[src/rtl/compare_stage.sv]
// Registered compare unit with a two-entry skid buffer on the output side.
// in_ready and out_valid are flops, so out_ready never reaches in_ready combinationally.
module compare_stage #(
  parameter int width   = 32,
  parameter int rd_bits = 5
) (
  input  logic               clk,
  input  logic               rst_n,
  input  logic               in_valid,
  output logic               in_ready,
  input  logic [2:0]         op,
  input  logic [width-1:0]   A,
  input  logic [width-1:0]   B,
  input  logic [rd_bits-1:0] rd,
  output logic               out_valid,
  input  logic               out_ready,
  output logic [width-1:0]   Out,
  output logic [rd_bits-1:0] out_rd
);

  typedef enum logic [1:0] {EMPTY, ONE, FULL} state_t;

  state_t               state_q, state_d;
  logic                 main_res_q, main_res_d;
  logic [rd_bits-1:0]   main_rd_q, main_rd_d;
  logic                 skid_res_q, skid_res_d;
  logic [rd_bits-1:0]   skid_rd_q, skid_rd_d;
  logic                 out_valid_q, out_valid_d;
  logic                 in_ready_q, in_ready_d;

  logic [width:0]       sum;
  logic [width-1:0]     diff;
  logic                 carry, ovf, eq, a_zero, a_neg, lt_u, lt_s, res;
  logic                 in_xfer, out_xfer;

  // Single adder A + ~B + 1 feeds SLTU (carry), SLT (sign ^ overflow) and EQ (zero diff).
  always_comb begin
    sum    = {1'b0, A} + {1'b0, ~B} + {{width{1'b0}}, 1'b1};
    diff   = sum[width-1:0];
    carry  = sum[width];
    ovf    = (A[width-1] ^ B[width-1]) & (diff[width-1] ^ A[width-1]);
    eq     = (diff == '0);
    lt_u   = ~carry;
    lt_s   = diff[width-1] ^ ovf;
    a_zero = (A == '0);
    a_neg  = A[width-1];
    case (op)
      3'd0:    res = lt_u;
      3'd1:    res = lt_s;
      3'd2:    res = eq;
      3'd3:    res = ~eq;
      3'd4:    res = a_neg | a_zero;
      3'd5:    res = ~a_neg & ~a_zero;
      3'd6:    res = a_neg;
      default: res = ~a_neg;
    endcase
  end

  always_comb begin
    in_xfer    = in_valid & in_ready_q;
    out_xfer   = out_valid_q & out_ready;
    state_d    = state_q;
    main_res_d = main_res_q;
    main_rd_d  = main_rd_q;
    skid_res_d = skid_res_q;
    skid_rd_d  = skid_rd_q;
    case (state_q)
      EMPTY: if (in_xfer) begin
        main_res_d = res;
        main_rd_d  = rd;
        state_d    = ONE;
      end
      ONE: begin
        if (in_xfer && out_xfer) begin
          main_res_d = res;
          main_rd_d  = rd;
        end else if (in_xfer) begin
          skid_res_d = res;
          skid_rd_d  = rd;
          state_d    = FULL;
        end else if (out_xfer) begin
          state_d    = EMPTY;
        end
      end
      FULL: if (out_xfer) begin
        main_res_d = skid_res_q;
        main_rd_d  = skid_rd_q;
        state_d    = ONE;
      end
      default: state_d = EMPTY;
    endcase
    out_valid_d = (state_d != EMPTY);
    in_ready_d  = (state_d != FULL);
  end

  always_ff @(posedge clk or negedge rst_n) begin
    if (!rst_n) begin
      state_q     <= EMPTY;
      main_res_q  <= 1'b0;
      main_rd_q   <= '0;
      skid_res_q  <= 1'b0;
      skid_rd_q   <= '0;
      out_valid_q <= 1'b0;
      in_ready_q  <= 1'b1;
    end else begin
      state_q     <= state_d;
      main_res_q  <= main_res_d;
      main_rd_q   <= main_rd_d;
      skid_res_q  <= skid_res_d;
      skid_rd_q   <= skid_rd_d;
      out_valid_q <= out_valid_d;
      in_ready_q  <= in_ready_d;
    end
  end

  assign in_ready  = in_ready_q;
  assign out_valid = out_valid_q;
  assign Out       = {{(width-1){1'b0}}, main_res_q};
  assign out_rd    = main_rd_q;

endmodule

[config.mk]
export PLATFORM = ihp-sg13g2
export DESIGN_NAME = compare_stage
export DESIGN_NICKNAME = d
export VERILOG_FILES = /design/src/rtl/compare_stage.sv
export SDC_FILE = /design/constraint.sdc
export NUM_CORES = 1
export LEC_CHECK = 0
export ABC_AREA = 1
export BUFFER_PORTS_ARGS = -buffer_cell sg13g2_buf_1
export CORE_ASPECT_RATIO = 0.9
export CORE_MARGIN = 20
export CORE_UTILIZATION = 43
export DETAILED_ROUTE_END_ITERATION = 6
export PLACE_DENSITY = 0.8
export SLEW_MARGIN = 15
export SYNTH_ARGS = -nofsm -noshare
export SYNTH_HDL_FRONTEND = slang
export SYNTH_SLANG_ARGS = --single-unit
[constraint.sdc]
create_clock -name clk -period 3.5 [get_ports clk]
set_input_delay 0.7 -clock clk [delete_from_list [all_inputs] [get_ports clk]]
set_output_delay 0.7 -clock clk [all_outputs]
set_load 0.03 [all_outputs]
[ihp-sg13g2_excerpts/config.mk]
# Some lines of ihp-sg13g2/config.mk
# A value set with ?= is a default, which the design's own settings replace.
export DONT_USE_CELLS += \
sg13g2_lgcp_1 \
sg13g2_sighold \
sg13g2_slgcp_1 \
sg13g2_dfrbp_2
export MIN_ROUTING_LAYER    ?= Metal2
export MAX_ROUTING_LAYER    ?= Metal5
[ihp-sg13g2_excerpts/tech.lef]
# Some lines of ihp-sg13g2/lef/sg13g2_tech.lef
LAYER Metal1
  TYPE ROUTING ;
  DIRECTION HORIZONTAL ;
  PITCH 0.42 ;
  WIDTH 0.16 ;
END Metal1
LAYER Metal2
  TYPE ROUTING ;
  DIRECTION VERTICAL ;
  PITCH 0.48 ;
  WIDTH 0.20 ;
END Metal2
LAYER Metal3
  TYPE ROUTING ;
  DIRECTION HORIZONTAL ;
  PITCH 0.42 ;
  WIDTH 0.20 ;
END Metal3
LAYER Metal4
  TYPE ROUTING ;
  DIRECTION VERTICAL ;
  PITCH 0.48 ;
  WIDTH 0.20 ;
END Metal4
LAYER Metal5
  TYPE ROUTING ;
  DIRECTION HORIZONTAL ;
  PITCH 0.42 ;
  WIDTH 0.20 ;
END Metal5
# Some lines of ihp-sg13g2/lef/sg13g2_stdcell.lef
SITE CoreSite
  CLASS CORE ;
  SIZE 0.48 BY 3.78 ;
END CoreSite
[ihp-sg13g2_excerpts/setRC.tcl]
# Some lines of ihp-sg13g2/setRC.tcl
# kohm/um and pF/um, for estimates until the routed wires are extracted.
set_layer_rc -layer Metal2 -resistance 2.53519E-03 -capacitance 1.69121E-04
set_layer_rc -layer Metal3 -resistance 1.54329E-03 -capacitance 1.82832E-04
set_layer_rc -layer Metal4 -resistance 6.31424E-04 -capacitance 1.66454E-04
set_layer_rc -layer Metal5 -resistance 6.84051E-04 -capacitance 8.57431E-05
set_wire_rc -signal -resistance 2.07259E-03 -capacitance 1.73072E-04
set_wire_rc -clock -resistance 2.48603E-03 -capacitance 1.44812E-04
[ihp-sg13g2_excerpts/cells.lib]
/* Parts of the Liberty data used for synthesis and timing (excerpt, values as in the source).
   Cells: for some kinds of gate, the type with the most total area after synthesis (run 1). It also
   covers part of the worst setup path after layout (run 1). Some of that path's arcs have their
   delay table, in full. Other cells, attributes and tables are omitted. */
/* ihp-sg13g2/lib/sg13g2_stdcell_typ_1p20V_25C.lib */
library (sg13g2_stdcell_typ_1p20V_25C) {
  delay_model : table_lookup;
  capacitive_load_unit (1,pf);
  leakage_power_unit : "1pW";
  time_unit : "1ns";
  voltage_unit : "1V";
  nom_temperature : 25;
  nom_voltage : 1.2;
  operating_conditions (sg13g2_stdcell_typ_1p20V_25C) {
    process : 1;
    temperature : 25;
    voltage : 1.2;
  }
  lu_table_template (TIMING_DELAY_7x7ds1) {
    variable_1 : input_net_transition;
    variable_2 : total_output_net_capacitance;
  }
  cell (sg13g2_a21oi_1) {
    area : 9.072;
    cell_leakage_power : 114.477;
    pin (Y) {
      direction : "output";
      function : "!((A1*A2)+B1)";
    }
    pin (A1) {
      direction : "input";
      capacitance : 0.00301392;
      rise_capacitance : 0.00298592;
      fall_capacitance : 0.00304192;
    }
    pin (A2) {
      direction : "input";
      capacitance : 0.00304949;
      rise_capacitance : 0.00309582;
      fall_capacitance : 0.00300316;
    }
    pin (B1) {
      direction : "input";
      capacitance : 0.00287829;
      rise_capacitance : 0.0029488;
      fall_capacitance : 0.00280779;
    }
  }
  cell (sg13g2_dfrbpq_1) {
    area : 48.9888;
    cell_leakage_power : 510.516;
    pin (Q) {
      direction : "output";
      function : "IQ";
    }
    pin (CLK) {
      direction : "input";
      capacitance : 0.00276968;
      rise_capacitance : 0.00296935;
      fall_capacitance : 0.00253673;
    }
    pin (D) {
      direction : "input";
      capacitance : 0.00141962;
      rise_capacitance : 0.00140953;
      fall_capacitance : 0.00142972;
    }
    pin (RESET_B) {
      direction : "input";
      capacitance : 0.00508666;
      rise_capacitance : 0.00509659;
      fall_capacitance : 0.00507838;
    }
    ff (IQ,IQN) {
      clear : "RESET_B'";
      clocked_on : "CLK";
      next_state : "D";
    }
  }
  cell (sg13g2_nand2_1) {
    area : 7.2576;
    cell_leakage_power : 81.2456;
    pin (Y) {
      direction : "output";
      function : "!(A*B)";
    }
    pin (A) {
      direction : "input";
      capacitance : 0.00288593;
      rise_capacitance : 0.00292764;
      fall_capacitance : 0.00284422;
    }
    pin (B) {
      direction : "input";
      capacitance : 0.00297812;
      rise_capacitance : 0.00309603;
      fall_capacitance : 0.0028602;
    }
  }
  cell (sg13g2_nand3_1) {
    area : 9.072;
    pin (Y) {
      direction : "output";
      function : "!(A*B*C)";
      timing () {
        related_pin : "C";
        timing_sense : negative_unate;
        timing_type : combinational;
        cell_fall (TIMING_DELAY_7x7ds1) {
          index_1 ("0.0186, 0.0966, 0.174, 0.3294, 0.6408, 1.263, 2.5074");
          index_2 ("0.001, 0.0234, 0.039, 0.0648, 0.108, 0.18, 0.3");
          values ( \
            "0.0571511, 0.192513, 0.285443, 0.439264, 0.696317, 1.12471, 1.839", \
            "0.0828929, 0.223763, 0.317191, 0.471129, 0.728545, 1.15743, 1.87152", \
            "0.099889, 0.250183, 0.344842, 0.499122, 0.756678, 1.18554, 1.8998", \
            "0.123249, 0.295429, 0.395541, 0.55316, 0.811579, 1.24064, 1.95658", \
            "0.153729, 0.37037, 0.482429, 0.65214, 0.919915, 1.35218, 2.06685", \
            "0.191117, 0.4857, 0.621321, 0.817591, 1.11162, 1.56554, 2.29138", \
            "0.248953, 0.650458, 0.832689, 1.07665, 1.42319, 1.93123, 2.70611" \
          );
        }
      }
    }
    pin (A) {
      direction : "input";
      capacitance : 0.00287977;
      rise_capacitance : 0.00291574;
      fall_capacitance : 0.0028438;
    }
    pin (B) {
      direction : "input";
      capacitance : 0.00300949;
      rise_capacitance : 0.00311491;
      fall_capacitance : 0.00290407;
    }
    pin (C) {
      direction : "input";
      capacitance : 0.00297917;
      rise_capacitance : 0.00310025;
      fall_capacitance : 0.00285809;
    }
  }
  cell (sg13g2_nor2_1) {
    area : 7.2576;
    cell_leakage_power : 82.9235;
    pin (Y) {
      direction : "output";
      function : "!(A+B)";
    }
    pin (A) {
      direction : "input";
      capacitance : 0.00304068;
      rise_capacitance : 0.00301218;
      fall_capacitance : 0.00306918;
    }
    pin (B) {
      direction : "input";
      capacitance : 0.00291906;
      rise_capacitance : 0.00299277;
      fall_capacitance : 0.00284534;
    }
  }
  cell (sg13g2_nor2b_1) {
    area : 9.072;
    pin (Y) {
      direction : "output";
      function : "!(A+!B_N)";
      timing () {
        related_pin : "A";
        timing_sense : negative_unate;
        timing_type : combinational;
        cell_fall (TIMING_DELAY_7x7ds1) {
          index_1 ("0.0186, 0.0966, 0.174, 0.3294, 0.6408, 1.263, 2.5074");
          index_2 ("0.001, 0.0234, 0.039, 0.0648, 0.108, 0.18, 0.3");
          values ( \
            "0.0218649, 0.0737125, 0.108211, 0.165156, 0.260477, 0.419347, 0.684112", \
            "0.0430792, 0.119788, 0.157283, 0.215415, 0.310776, 0.469645, 0.734273", \
            "0.0544813, 0.15415, 0.198173, 0.261727, 0.359744, 0.518857, 0.783385", \
            "0.0687593, 0.205549, 0.262289, 0.339516, 0.449647, 0.615229, 0.880707", \
            "0.0872191, 0.280762, 0.358065, 0.460062, 0.597672, 0.79008, 1.07372", \
            "0.108967, 0.384378, 0.495463, 0.635317, 0.822715, 1.06855, 1.40809", \
            "0.130693, 0.515384, 0.677396, 0.882971, 1.1426, 1.48354, 1.92662" \
          );
        }
      }
    }
    pin (A) {
      direction : "input";
      capacitance : 0.00292348;
      rise_capacitance : 0.00299738;
      fall_capacitance : 0.00284958;
    }
    pin (B_N) {
      direction : "input";
      capacitance : 0.00226593;
      rise_capacitance : 0.00229613;
      fall_capacitance : 0.00223574;
    }
  }
}
---- Use of the excerpt's cells after synthesis (run 1) ----
instances and area
  cell              number  total area (sq um)
  dfrbpq_1          16      783.8
  nand2_1           79      573.4
  nor2_1            53      384.7
  a21oi_1           38      344.7
  nand3_1           23      208.7
  nor2b_1           16      145.2
  other types (17)  202     1821.5
  all cells         427     4261.8

---- Cell delays on the worst setup path of the routed design (run 1) ----
With extracted wires. A load is pins plus wire; the timer also models wire resistance, so a delay can differ from the table's value at that load.
start of the path
  path kind ............................... input to register
  input arrival ........................... 0.7000 ns
arc by arc
  cell           arc      edges         wire delay to the input (ns)  input transition (ns)  fanout  load capacitance (pF)  cell delay (ns)  arrival at the output (ns)
  buf_1          A to X   rise to rise  0.0001                        0.0002                 3       0.0155                 0.0842           0.7843
  nor2_2         A to Y   rise to fall  0.0001                        0.0705                 2       0.0078                 0.0520           0.8364
  o21ai_1        A1 to Y  fall to rise  0.0000                        0.0324                 2       0.0125                 0.1523           0.9888
  a21oi_1        A1 to Y  rise to fall  0.0001                        0.1528                 1       0.0036                 0.0958           1.0847
  o21ai_1        A2 to Y  fall to rise  0.0000                        0.0636                 1       0.0065                 0.1149           1.1997
  nand2_1        A to Y   rise to fall  0.0001                        0.1018                 1       0.0035                 0.0664           1.2661
  nand2_1        A to Y   fall to rise  0.0000                        0.0465                 2       0.0070                 0.0496           1.3158
  nand3_1        A to Y   rise to fall  0.0000                        0.0440                 1       0.0043                 0.0730           1.3888
  nand2_1        A to Y   fall to rise  0.0000                        0.0627                 2       0.0105                 0.0670           1.4558
  nand2_1        A to Y   rise to fall  0.0001                        0.0592                 1       0.0040                 0.0558           1.5117
  nand2_1        A to Y   fall to rise  0.0000                        0.0411                 2       0.0104                 0.0581           1.5699
  nand2_1        A to Y   rise to fall  0.0001                        0.0596                 1       0.0038                 0.0552           1.6252
  (+9 left out)  --       --            --                            --                     --      --                     --               --
  nor2_1         B to Y   fall to rise  0.0000                        0.0411                 1       0.0066                 0.0762           2.4406
  nand4_1        D to Y   rise to fall  0.0001                        0.0736                 1       0.0033                 0.1195           2.5602
  nor2_1         B to Y   fall to rise  0.0000                        0.0818                 1       0.0048                 0.0780           2.6382
  nand2_1        A to Y   rise to fall  0.0000                        0.0671                 1       0.0051                 0.0636           2.7018
  nor2_1         A to Y   fall to rise  0.0000                        0.0478                 1       0.0047                 0.0728           2.7746
  nand3_1        C to Y   rise to fall  0.0000                        0.0609                 1       0.0067                 0.1061           2.8808
  nor2_2         B to Y   fall to rise  0.0001                        0.0805                 2       0.0073                 0.0694           2.9502
  nor2b_1        A to Y   rise to fall  0.0001                        0.0567                 1       0.0064                 0.0476           2.9979
  nor2b_2        A to Y   fall to rise  0.0001                        0.0332                 2       0.0074                 0.0538           3.0518
  nand2_1        A to Y   rise to fall  0.0001                        0.0491                 1       0.0039                 0.0520           3.1039
  nor2_1         B to Y   fall to rise  0.0000                        0.0388                 1       0.0034                 0.0557           3.1596
  a21oi_1        B1 to Y  rise to fall  0.0000                        0.0639                 1       0.0025                 0.0394           3.1991
end of the path
  data arrival time ....................... 3.1991 ns
  required time ........................... 3.5620 ns
  slack ................................... 0.3629 ns

==> results.sh, run 1 <==
export IMPL_status="completed"
export IMPL_fin_nets=593
export IMPL_cts_sinks=16
export IMPL_htreeDepth=2
export IMPL_setup_ws_ns=0.363
export IMPL_cts_root_buf="buf_4"
export IMPL_grt_pass1_wl_mm=16.0
export IMPL_grt_overflow_total=0
export IMPL_grt_usage_pct=6.94
export IMPL_worstSetupStartpointType="primary input"
export IMPL_netlist_area_sq_mm=0.00426
export IMPL_dieWidth_um=145
export IMPL_drive_gt1_share_pct=7.57
export IMPL_remaining_drc_errors=0
export IMPL_crit_slowest_cell="o21ai_1"
export IMPL_setup_viol=0
export IMPL_finalWirelength_mm=9.84
export IMPL_drt_metal2_wl_mm=5.35
export IMPL_wl_per_cell_um=19.1
export IMPL_cts_tree="done"
export IMPL_required_ns=3.56
export IMPL_area_growth_pct=15.8
export IMPL_min_period_over_period_pct=89.6
export IMPL_tapcell_inserted=0
export IMPL_fmax_mhz=319
export IMPL_via_per_inst=5.10
export IMPL_final_hold_viol_count=0
export IMPL_clkTransAtPathRegs_ns=0.04
export IMPL_grt_max_degree=9
export IMPL_die_h_um=134
export IMPL_crit_type="primary input to register"
export IMPL_drv_fanout=0
export IMPL_synth_comb_area_leader="simple AND/OR/NAND/NOR gates"
export IMPL_setup_tns_ns=0
export IMPL_hold_class="register to register"
export IMPL_clk_latency_ns=0.18
export IMPL_timing_hold_ws_ns=0.294
export IMPL_antenna_found_initial=0
export IMPL_synthDominantCellAreaShare_pct=18.4
export IMPL_cts_buffers=5
export IMPL_crit_buf_inv=1
export IMPL_wl_metal4_um=132
export IMPL_synthFlopType="dfrbpq_1"
export IMPL_ys_types=23
export IMPL_synth_area_top_cells="dfrbpq_1, nand2_1, nor2_1"
export IMPL_slew_violations=0
export IMPL_muxShareOfSynthArea_pct=0
export IMPL_vdd_ir_drop_max_mv=4.12
export IMPL_cpMostUsedCell="nand2_1"
export IMPL_skew_ns=0.00353
export IMPL_post_cts_repair_setup_buffers=0
export IMPL_design_area_sq_mm=0.00494
export IMPL_ys_seq_area_share_pct=18.4
export IMPL_ant_nets=0
export IMPL_synth_xor_area_share_pct=8.51
export IMPL_cp_top_family="simple AND/OR/NAND/NOR gates"
export IMPL_initial_core_util_pct=44.9
export IMPL_post_cts_resized=0
export IMPL_syn_area_per_cell_sq_um=9.98
export IMPL_power_density_mw_per_mm2=164
export IMPL_postLayoutCoreUtil_pct=52.0
export IMPL_placed_area_sq_mm=0.00486
export IMPL_relSlewSlack_pct=88.3
export IMPL_hp_start="skid_rd_q[1]"
export IMPL_fillers=611
export IMPL_synth_area_leader_cell="dfrbpq_1"
export IMPL_antenna_cells=0
export IMPL_firstDrtPassIters=4
export IMPL_vias=2627
export IMPL_synth_compound_area_share_pct=11.3
export IMPL_routed_top_layer="Metal4"
export IMPL_metal3_length_mm=4.36
export IMPL_max_stage_delay_ns=0.15
export IMPL_finalCriticalPeriod_ns=3.14
export IMPL_tightest_slew_ns=0.294
export IMPL_path_max_fanout=3
export IMPL_yosys_area_share_simple_pct=48.8
export IMPL_place_ws_ns=0.179
export IMPL_end_kind="register"
export IMPL_clockBufferDepth=2
export IMPL_synth_warnings=1
export IMPL_leakagePower_nw=294
export IMPL_drt_iter0_drc=99
export IMPL_cap_viol_max_count=0
export IMPL_dpl_hpwl_mm=9.03
export IMPL_startpoint="A[1]"
export IMPL_place_gp_congestion=0.584
export IMPL_grt_pass1_vias=2750
export IMPL_ctsHoldBuffers=0
export IMPL_rows=24
export IMPL_rsz0062_at_grt="false"
export IMPL_synth_seq_cells=16
export IMPL_worstPathArrival_ns=3.20
export IMPL_portBuffers=83
export IMPL_pin_count=115
export IMPL_core_area_sq_mm=0.00949
export IMPL_rr_startpoint="state_q[1]"
export IMPL_synthCells=427
export IMPL_die_area_sq_mm=0.0195
cells in the final DEF (no fill, tap or decap), types with 18 or more instances in the layout:
cell type	netlist	layout
nand2_2	23	23
inv_1	49	49
nand2b_1	23	23
buf_1	35	88
nand3_1	23	23
a21oi_1	38	38
nor2_1	53	53
nand2_1	79	79
xnor2_1	18	18
tielo	1	31
layer usage:
layer | GRT usage (%) | vias to the layer above
Metal5 | 0 | -
Metal4 | 0 | 0
Metal2 | 18.0 | 1121
Metal1 | - | 1479
Metal3 | 10.7 | 27
power breakdown:
part | switching, mW | total (mW) | internal (mW)
clock network | 0.0392 | 0.0916 | 0.0522
registers | 0.0185 | 0.374 | 0.356
logic | 0.226 | 0.342 | 0.116
stage by stage:
| step | cells | power, mW |
|---|---|---|
| floorplan | 457 | 0.630 |
| global placement | 510 | 0.704 |
| detailed placement | 510 | 0.719 |
| CTS | 515 | 0.811 |
| global route | 515 | 0.862 |
| finish | 515 | 0.809 |
worst reg2reg max path: cells and delay by family (launching register included):
kind | cells | stage delay [ns]
AOI/OAI and AO/OA | 1 | 0.09
buffers and inverters | 2 | 0.16
DFF | 1 | 0.18
and+or+nand+nor | 5 | 0.52
path summary, 6_finish.rpt:
path | end | cells past startpoint | slack [ns]
setup / recovery | skid_res_q | 33 | 0.36
hold / removal | skid_rd_q[1] | 2 | 0.29
setup reg to reg | main_res_q | 8 | 2.43
hold reg to reg | skid_rd_q[1] | 2 | 0.29
max in group asynchronous | out_rd[4] | 2 | 2.51
min in group asynchronous | out_rd[3] | 1 | 0.70
flip-flops by register name (all words and copies together), names as in the netlist:
register    count
out_valid       1
skid_rd_q       5
in_ready        1
main_res_q      1
skid_res_q      1
state_q         2
out_rd          5
cell families after synthesis:
logic type,count (synthesis)
xor gates and xnor gates,25
and+or+nand+nor,246
buffers and inverters,87
AOI/OAI and AO/OA,52
DFF,16
other,1
cell usage after synthesis, types with 5 or more instances:
master and number:
a21oi_1 38, a22oi_1 5, buf_1 35, dfrbpq_1 16, inv_1 49, nand2_1 79, nand2_2 23, nand2b_1 23
nand3_1 23, nand4_1 5, nor2_1 53, nor2_2 5, nor2b_1 16, nor3_1 7, nor4_1 9, o21ai_1 9
xnor2_1 18, xor2_1 7
area by class of cell:
type | instances | area [sq um] | share of cell area (%)
sequential | 16 | 784 | 15.9
multi-input combinational | 323 | 2920 | 59.2
inverter | 52 | 292 | 5.92
timing repair buffer | 88 | 639 | 12.9
clock buffer | 5 | 72.6 | 1.47
tie | 31 | 225 | 4.56
(Power assumes the default switching activity.)
==> run 2: changes to the inputs <==
==> constraint.sdc (replaced) <==
create_clock -name clk -period 3.5 [get_ports clk]
set_input_delay 0.175 -clock clk [delete_from_list [all_inputs] [get_ports clk]]
set_output_delay 0.175 -clock clk [all_outputs]
set_load 0.03 [all_outputs]
==> run 2 against run 1 <==
Sequential power barely moved. Worst setup slack better by 0.53 ns. Non-clock buffer count unchanged. Critical endpoint is now main_res_q. Maximum frequency is 20% higher. Combinational power hardly changed. Total power is essentially flat. Clock-buffer cell count is the same. Flip-flop and latch count unchanged. First-iteration DRC count up 35%. Global-route usage decreased by 0.062 points. Register-to-register slack lost 0.03 ns. Largest cell class unchanged.
==> results.sh, run 2 (synthesized netlist as in run 1, its figures left out) <==
export IMPL_finalCriticalPeriod_ns=2.61
export IMPL_finalWirelength_mm=9.86
export IMPL_grt_overflow_total=0
export IMPL_combPwrFrac_pct=42.3
export IMPL_ant_nets=0
export IMPL_area_growth_pct=15.8
export IMPL_end_kind="register"
export IMPL_cts_tree="done"
export IMPL_wl_per_cell_um=19.1
export IMPL_dieWidth_um=145
export IMPL_die_area_sq_mm=0.0195
export IMPL_r2r_cells=8
export IMPL_sw_frac_of_total_pct=35.1
export IMPL_min_period_over_period_pct=74.5
export IMPL_rsz0062_at_grt="false"
export IMPL_path_max_fanout=3
export IMPL_ctsHoldBuffers=0
export IMPL_post_cts_repair_setup_buffers=0
export IMPL_tapcell_inserted=0
export IMPL_vdd_ir_drop_max_mv=1.90
export IMPL_power_total_uw=808
export IMPL_drt_iter0_drc=134
export IMPL_worstPathArrival_ns=2.67
export IMPL_relSlewSlack_pct=88.9
export IMPL_placed_area_sq_mm=0.00486
export IMPL_cts_sinks=16
export IMPL_fmax_mhz=383
export IMPL_fillers=618
export IMPL_cts_buffers=5
export IMPL_grt_usage_pct=6.88
export IMPL_antenna_found_initial=0
export IMPL_power_frac_seq_pct=46.3
export IMPL_cpMostUsedCell="nand2_1"
export IMPL_cap_viol_max_count=0
export IMPL_hold_class="primary input to async pin"
export IMPL_setup_tns_ns=0
export IMPL_final_common_cell="buf_1"
export IMPL_remaining_drc_errors=0
export IMPL_drv_fanout=0
export IMPL_power_switching_uw=284
export IMPL_p_int_uw=524
export IMPL_max_stage_delay_ns=0.15
export IMPL_fin_nets=593
export IMPL_portBuffers=83
export IMPL_drive_gt1_share_pct=7.57
export IMPL_status="completed"
export IMPL_worstSetupStartpointType="primary input"
export IMPL_crit_slowest_cell="o21ai_1"
export IMPL_setup_viol=0
export IMPL_crit_type="primary input to register"
export IMPL_place_gp_congestion=0.583
export IMPL_crit_buf_inv=1
export IMPL_via_per_inst=5.23
export IMPL_clockBufferDepth=2
export IMPL_post_cts_resized=0
export IMPL_grt_pass1_wl_mm=15.7
export IMPL_grt_max_degree=9
export IMPL_core_area_sq_mm=0.00949
export IMPL_leakagePower_nw=294
export IMPL_required_ns=3.57
export IMPL_cp_top_family="simple AND/OR/NAND/NOR gates"
export IMPL_slew_violations=0
export IMPL_tightest_slew_ns=0.278
export IMPL_power_density_mw_per_mm2=164
export IMPL_skew_ns=0.00245
export IMPL_initial_core_util_pct=44.9
export IMPL_antenna_cells=0
export IMPL_die_h_um=134
export IMPL_vias=2694
export IMPL_final_hold_viol_count=0
export IMPL_grt_pass1_vias=2719
export IMPL_clk_latency_ns=0.18
export IMPL_cp_depth=33
export IMPL_clkTransAtPathRegs_ns=0.03
export IMPL_final_cell_mix="buf_1, nand2_1, nor2_1, inv_1, a21oi_1"
export IMPL_clock_power_share_pct=11.4
export IMPL_design_area_sq_mm=0.00494
export IMPL_pin_count=115
export IMPL_firstDrtPassIters=4
export IMPL_cts_root_buf="buf_4"
export IMPL_htreeDepth=2
export IMPL_rows=24
export IMPL_dpl_hpwl_mm=9.04
[run 2: cell counts in the layout (fill, tap and decap cells not counted)]
Identical to the previous run, type by type.
[run 2: final cells by class]
class	instances	area, sq um	share of cell area (%)
Tie cell	31	225	4.56
Timing Repair Buffer	88	639	12.9
Multi-Input combinational cell	323	2920	59.2
Sequential cell	16	784	15.9
Clock buffer	5	72.6	1.47
Inverter	52	292	5.92
[run 2: worst reg2reg max path, stage by stage, from the launching register on]
cell	delay (ns)
dfrbpq_1	0.18
inv_1	0.05
nor2_1	0.21
nand2b_1	0.10
nand2_1	0.12
inv_1	0.10
a21oi_1	0.10
nand2_1	0.07
nand2_1	0.03
[run 2: worst paths after layout]
| check | startpoint | slack [ns] | to |
|---|---|---|---|
| worst min register to register | skid_rd_q[1] | 0.29 | skid_rd_q[1] |
| worst max-delay path | A[1] | 0.89 | main_res_q |
| worst min-delay path | rst_n | 0.18 | out_rd[3] |
| min in group clk | rd[1] | 0.19 | skid_rd_q[1] |
| worst max register to register | state_q[1] | 2.40 | main_res_q |
| max in group asynchronous | rst_n | 3.03 | out_rd[4] |
[run 2: stage by stage]
stage / setup slack, ns / hold WS (ns) / cells / utilization, %
after floorplan: 1.13 / 0.269 / 457 / -
after global placement: 0.767 / 0.279 / 510 / 51.2
after detailed placement: 0.722 / 0.289 / 510 / 51.2
after CTS: 0.904 / 0.180 / 515 / 52.0
after global routing: 0.537 / 0.180 / 515 / 52.0
final: 0.891 / 0.181 / 515 / 52.0
[run 2: power by group through the flow]
stage | Sequential, mW | Combinational, mW | Clock (mW)
after floorplan | 0.404 | 0.225 | 0
after global placement | 0.375 | 0.329 | 0
after detailed placement | 0.378 | 0.342 | 0
after CTS | 0.375 | 0.344 | 0.0941
after global routing | 0.379 | 0.383 | 0.101
final | 0.375 | 0.342 | 0.0919
[run 2: routing by layer]
metal	GRT usage (%)	routed length (um)
Metal5	0	0
Metal3	10.9	4430
Metal4	0	217
Metal2	17.5	5220
==> run 3: changes to the inputs <==
==> constraint.sdc (replaced) <==
create_clock -name clk -period 2.7 [get_ports clk]
set_input_delay 0.135 -clock clk [delete_from_list [all_inputs] [get_ports clk]]
set_output_delay 0.135 -clock clk [all_outputs]
set_load 0.03 [all_outputs]
==> run 3 against run 2 <==
Design area up 6.1%. Clock skew up 0.0010 ns. Sequential power up 30%. Critical path depth down 1. Worst setup slack worse by 0.77 ns. Clock power up 28%. First-iteration DRC count up 49%. Register-to-register slack worse by 0.78 ns. Global-route usage up 0.093 points. Final cell count up 3.5%. Combinational power up 37%.
==> results.sh, run 3 (synthesized netlist as in run 1, its figures left out) <==
export IMPL_fmax_mhz=388
export IMPL_placed_area_sq_mm=0.00486
export IMPL_drt_metal2_wl_mm=5.55
export IMPL_initial_core_util_pct=44.9
export IMPL_clockBufferDepth=2
export IMPL_portBuffers=83
export IMPL_wl_per_cell_um=19.5
export IMPL_finalCriticalPeriod_ns=2.58
export IMPL_cts_buffers=5
export IMPL_drive_gt1_share_pct=11.1
export IMPL_timing_hold_ws_ns=0.137
export IMPL_rows=24
export IMPL_antenna_found_initial=0
export IMPL_fin_nets=611
export IMPL_core_area_sq_mm=0.00949
export IMPL_grt_usage_pct=6.97
export IMPL_grt_pass1_vias=2798
export IMPL_status="completed"
export IMPL_relSlewSlack_pct=89.9
export IMPL_metal3_length_mm=4.43
export IMPL_cpMostUsedCell="buf_1"
export IMPL_clkTransAtPathRegs_ns=0.04
export IMPL_path_max_fanout=2
export IMPL_grt_max_degree=9
export IMPL_grt_pass1_wl_mm=16.0
export IMPL_min_period_over_period_pct=95.4
export IMPL_final_common_cell="buf_1"
export IMPL_setup_viol=0
export IMPL_max_stage_delay_ns=0.14
export IMPL_cts_sinks=16
export IMPL_final_cell_mix="buf_1, nand2_1, nor2_1, inv_1, a21oi_1"
export IMPL_grt_overflow_total=0
export IMPL_place_gp_congestion=0.583
export IMPL_finalNonFillerCells=533
export IMPL_leakagePower_nw=281
export IMPL_power_density_mw_per_mm2=205
export IMPL_end_kind="register"
export IMPL_antenna_cells=0
export IMPL_drv_fanout=0
export IMPL_clk_latency_ns=0.18
export IMPL_final_hold_viol_count=0
export IMPL_firstDrtPassIters=4
export IMPL_pin_count=115
export IMPL_crit_type="primary input to register"
export IMPL_dpl_hpwl_mm=9.09
export IMPL_hold_class="primary input to async pin"
export IMPL_wl_metal4_um=402
export IMPL_slew_violations=0
export IMPL_die_area_sq_mm=0.0195
export IMPL_area_growth_pct=22.9
export IMPL_place_ws_ns=-0.0152
export IMPL_vias=2763
export IMPL_cts_tree="done"
export IMPL_postLayoutCoreUtil_pct=55.2
export IMPL_dieWidth_um=145
export IMPL_worstPathArrival_ns=2.64
export IMPL_dp_cells=510
export IMPL_tapcell_inserted=0
export IMPL_remaining_drc_errors=0
export IMPL_ant_nets=0
export IMPL_tightest_slew_ns=0.253
export IMPL_finalWirelength_mm=10.4
export IMPL_design_area_sq_mm=0.00524
export IMPL_skew_ns=0.00348
export IMPL_die_h_um=134
export IMPL_cap_viol_max_count=0
export IMPL_crit_slowest_cell="nand4_1"
export IMPL_power_total_mw=1.07
export IMPL_cts_root_buf="buf_4"
export IMPL_via_per_inst=5.18
export IMPL_drt_iter0_drc=199
export IMPL_worstSetupStartpointType="primary input"
export IMPL_setup_ws_ns=0.123
export IMPL_required_ns=2.76
export IMPL_htreeDepth=2
export IMPL_setup_tns_ns=0
export IMPL_rsz0062_at_grt="true"
export IMPL_vdd_ir_drop_max_mv=3.14
run 3: changes by cell type in the layout (fill, tap and decap cells not counted), moves of 3 or more:
cell     change
buf_2        +3
nand2_2      +6
buf_1       +12
nand2_1      -6
run 3: what timing repair did:
| item | in CTS | in global routing |
|---|---|---|
| hold buffers | 0 | 0 |
| gates resized for setup | 0 | 28 |
| setup buffers | 0 | 18 |
| endpoints found under the setup margin | 0 | 2 |
run 3: cell type report:
type                    instances  area, sq um
repair buffers                106          867
multi-input cells             323         2970
flip-flops and latches         16          784
tie cells                      31          225
fillers                       606         4260
inverters                      52          314
clock buffers                   5         72.6
run 3: power breakdown:
group | internal, mW | switching (mW)
clock | 0.0676 | 0.0501
sequential | 0.462 | 0.0253
combinational | 0.166 | 0.303
run 3: final timing paths:
check,cells past startpoint,endpoint,start,slack (ns)
worst max-delay path,32,skid_res_q,B[1],0.12
max in group asynchronous,2,out_rd[0],rst_n,2.27
worst min-delay path,1,out_rd[3],rst_n,0.14
min in group clk,3,skid_rd_q[1],rd[1],0.15
worst min register to register,2,skid_rd_q[3],skid_rd_q[3],0.30
worst max register to register,8,main_res_q,state_q[1],1.62
run 3: per-layer routing:
| layer | part of all wire (%) | vias to the layer above | track usage [%] |
|---|---|---|---|
| Metal1 | - | 1512 | - |
| Metal2 | 53 | 1182 | 18.1 |
| Metal3 | 43 | 69 | 10.8 |
| Metal4 | 3.9 | 0 | 0 |
| Metal5 | 0 | - | 0 |
run 3: critical path, delay by kind of cell:
kind / cells / cell delay, ns
AOI/OAI and AO/OA: 2 / 0.12
and+or+nand+nor: 23 / 1.96
buffers and inverters: 7 / 0.41
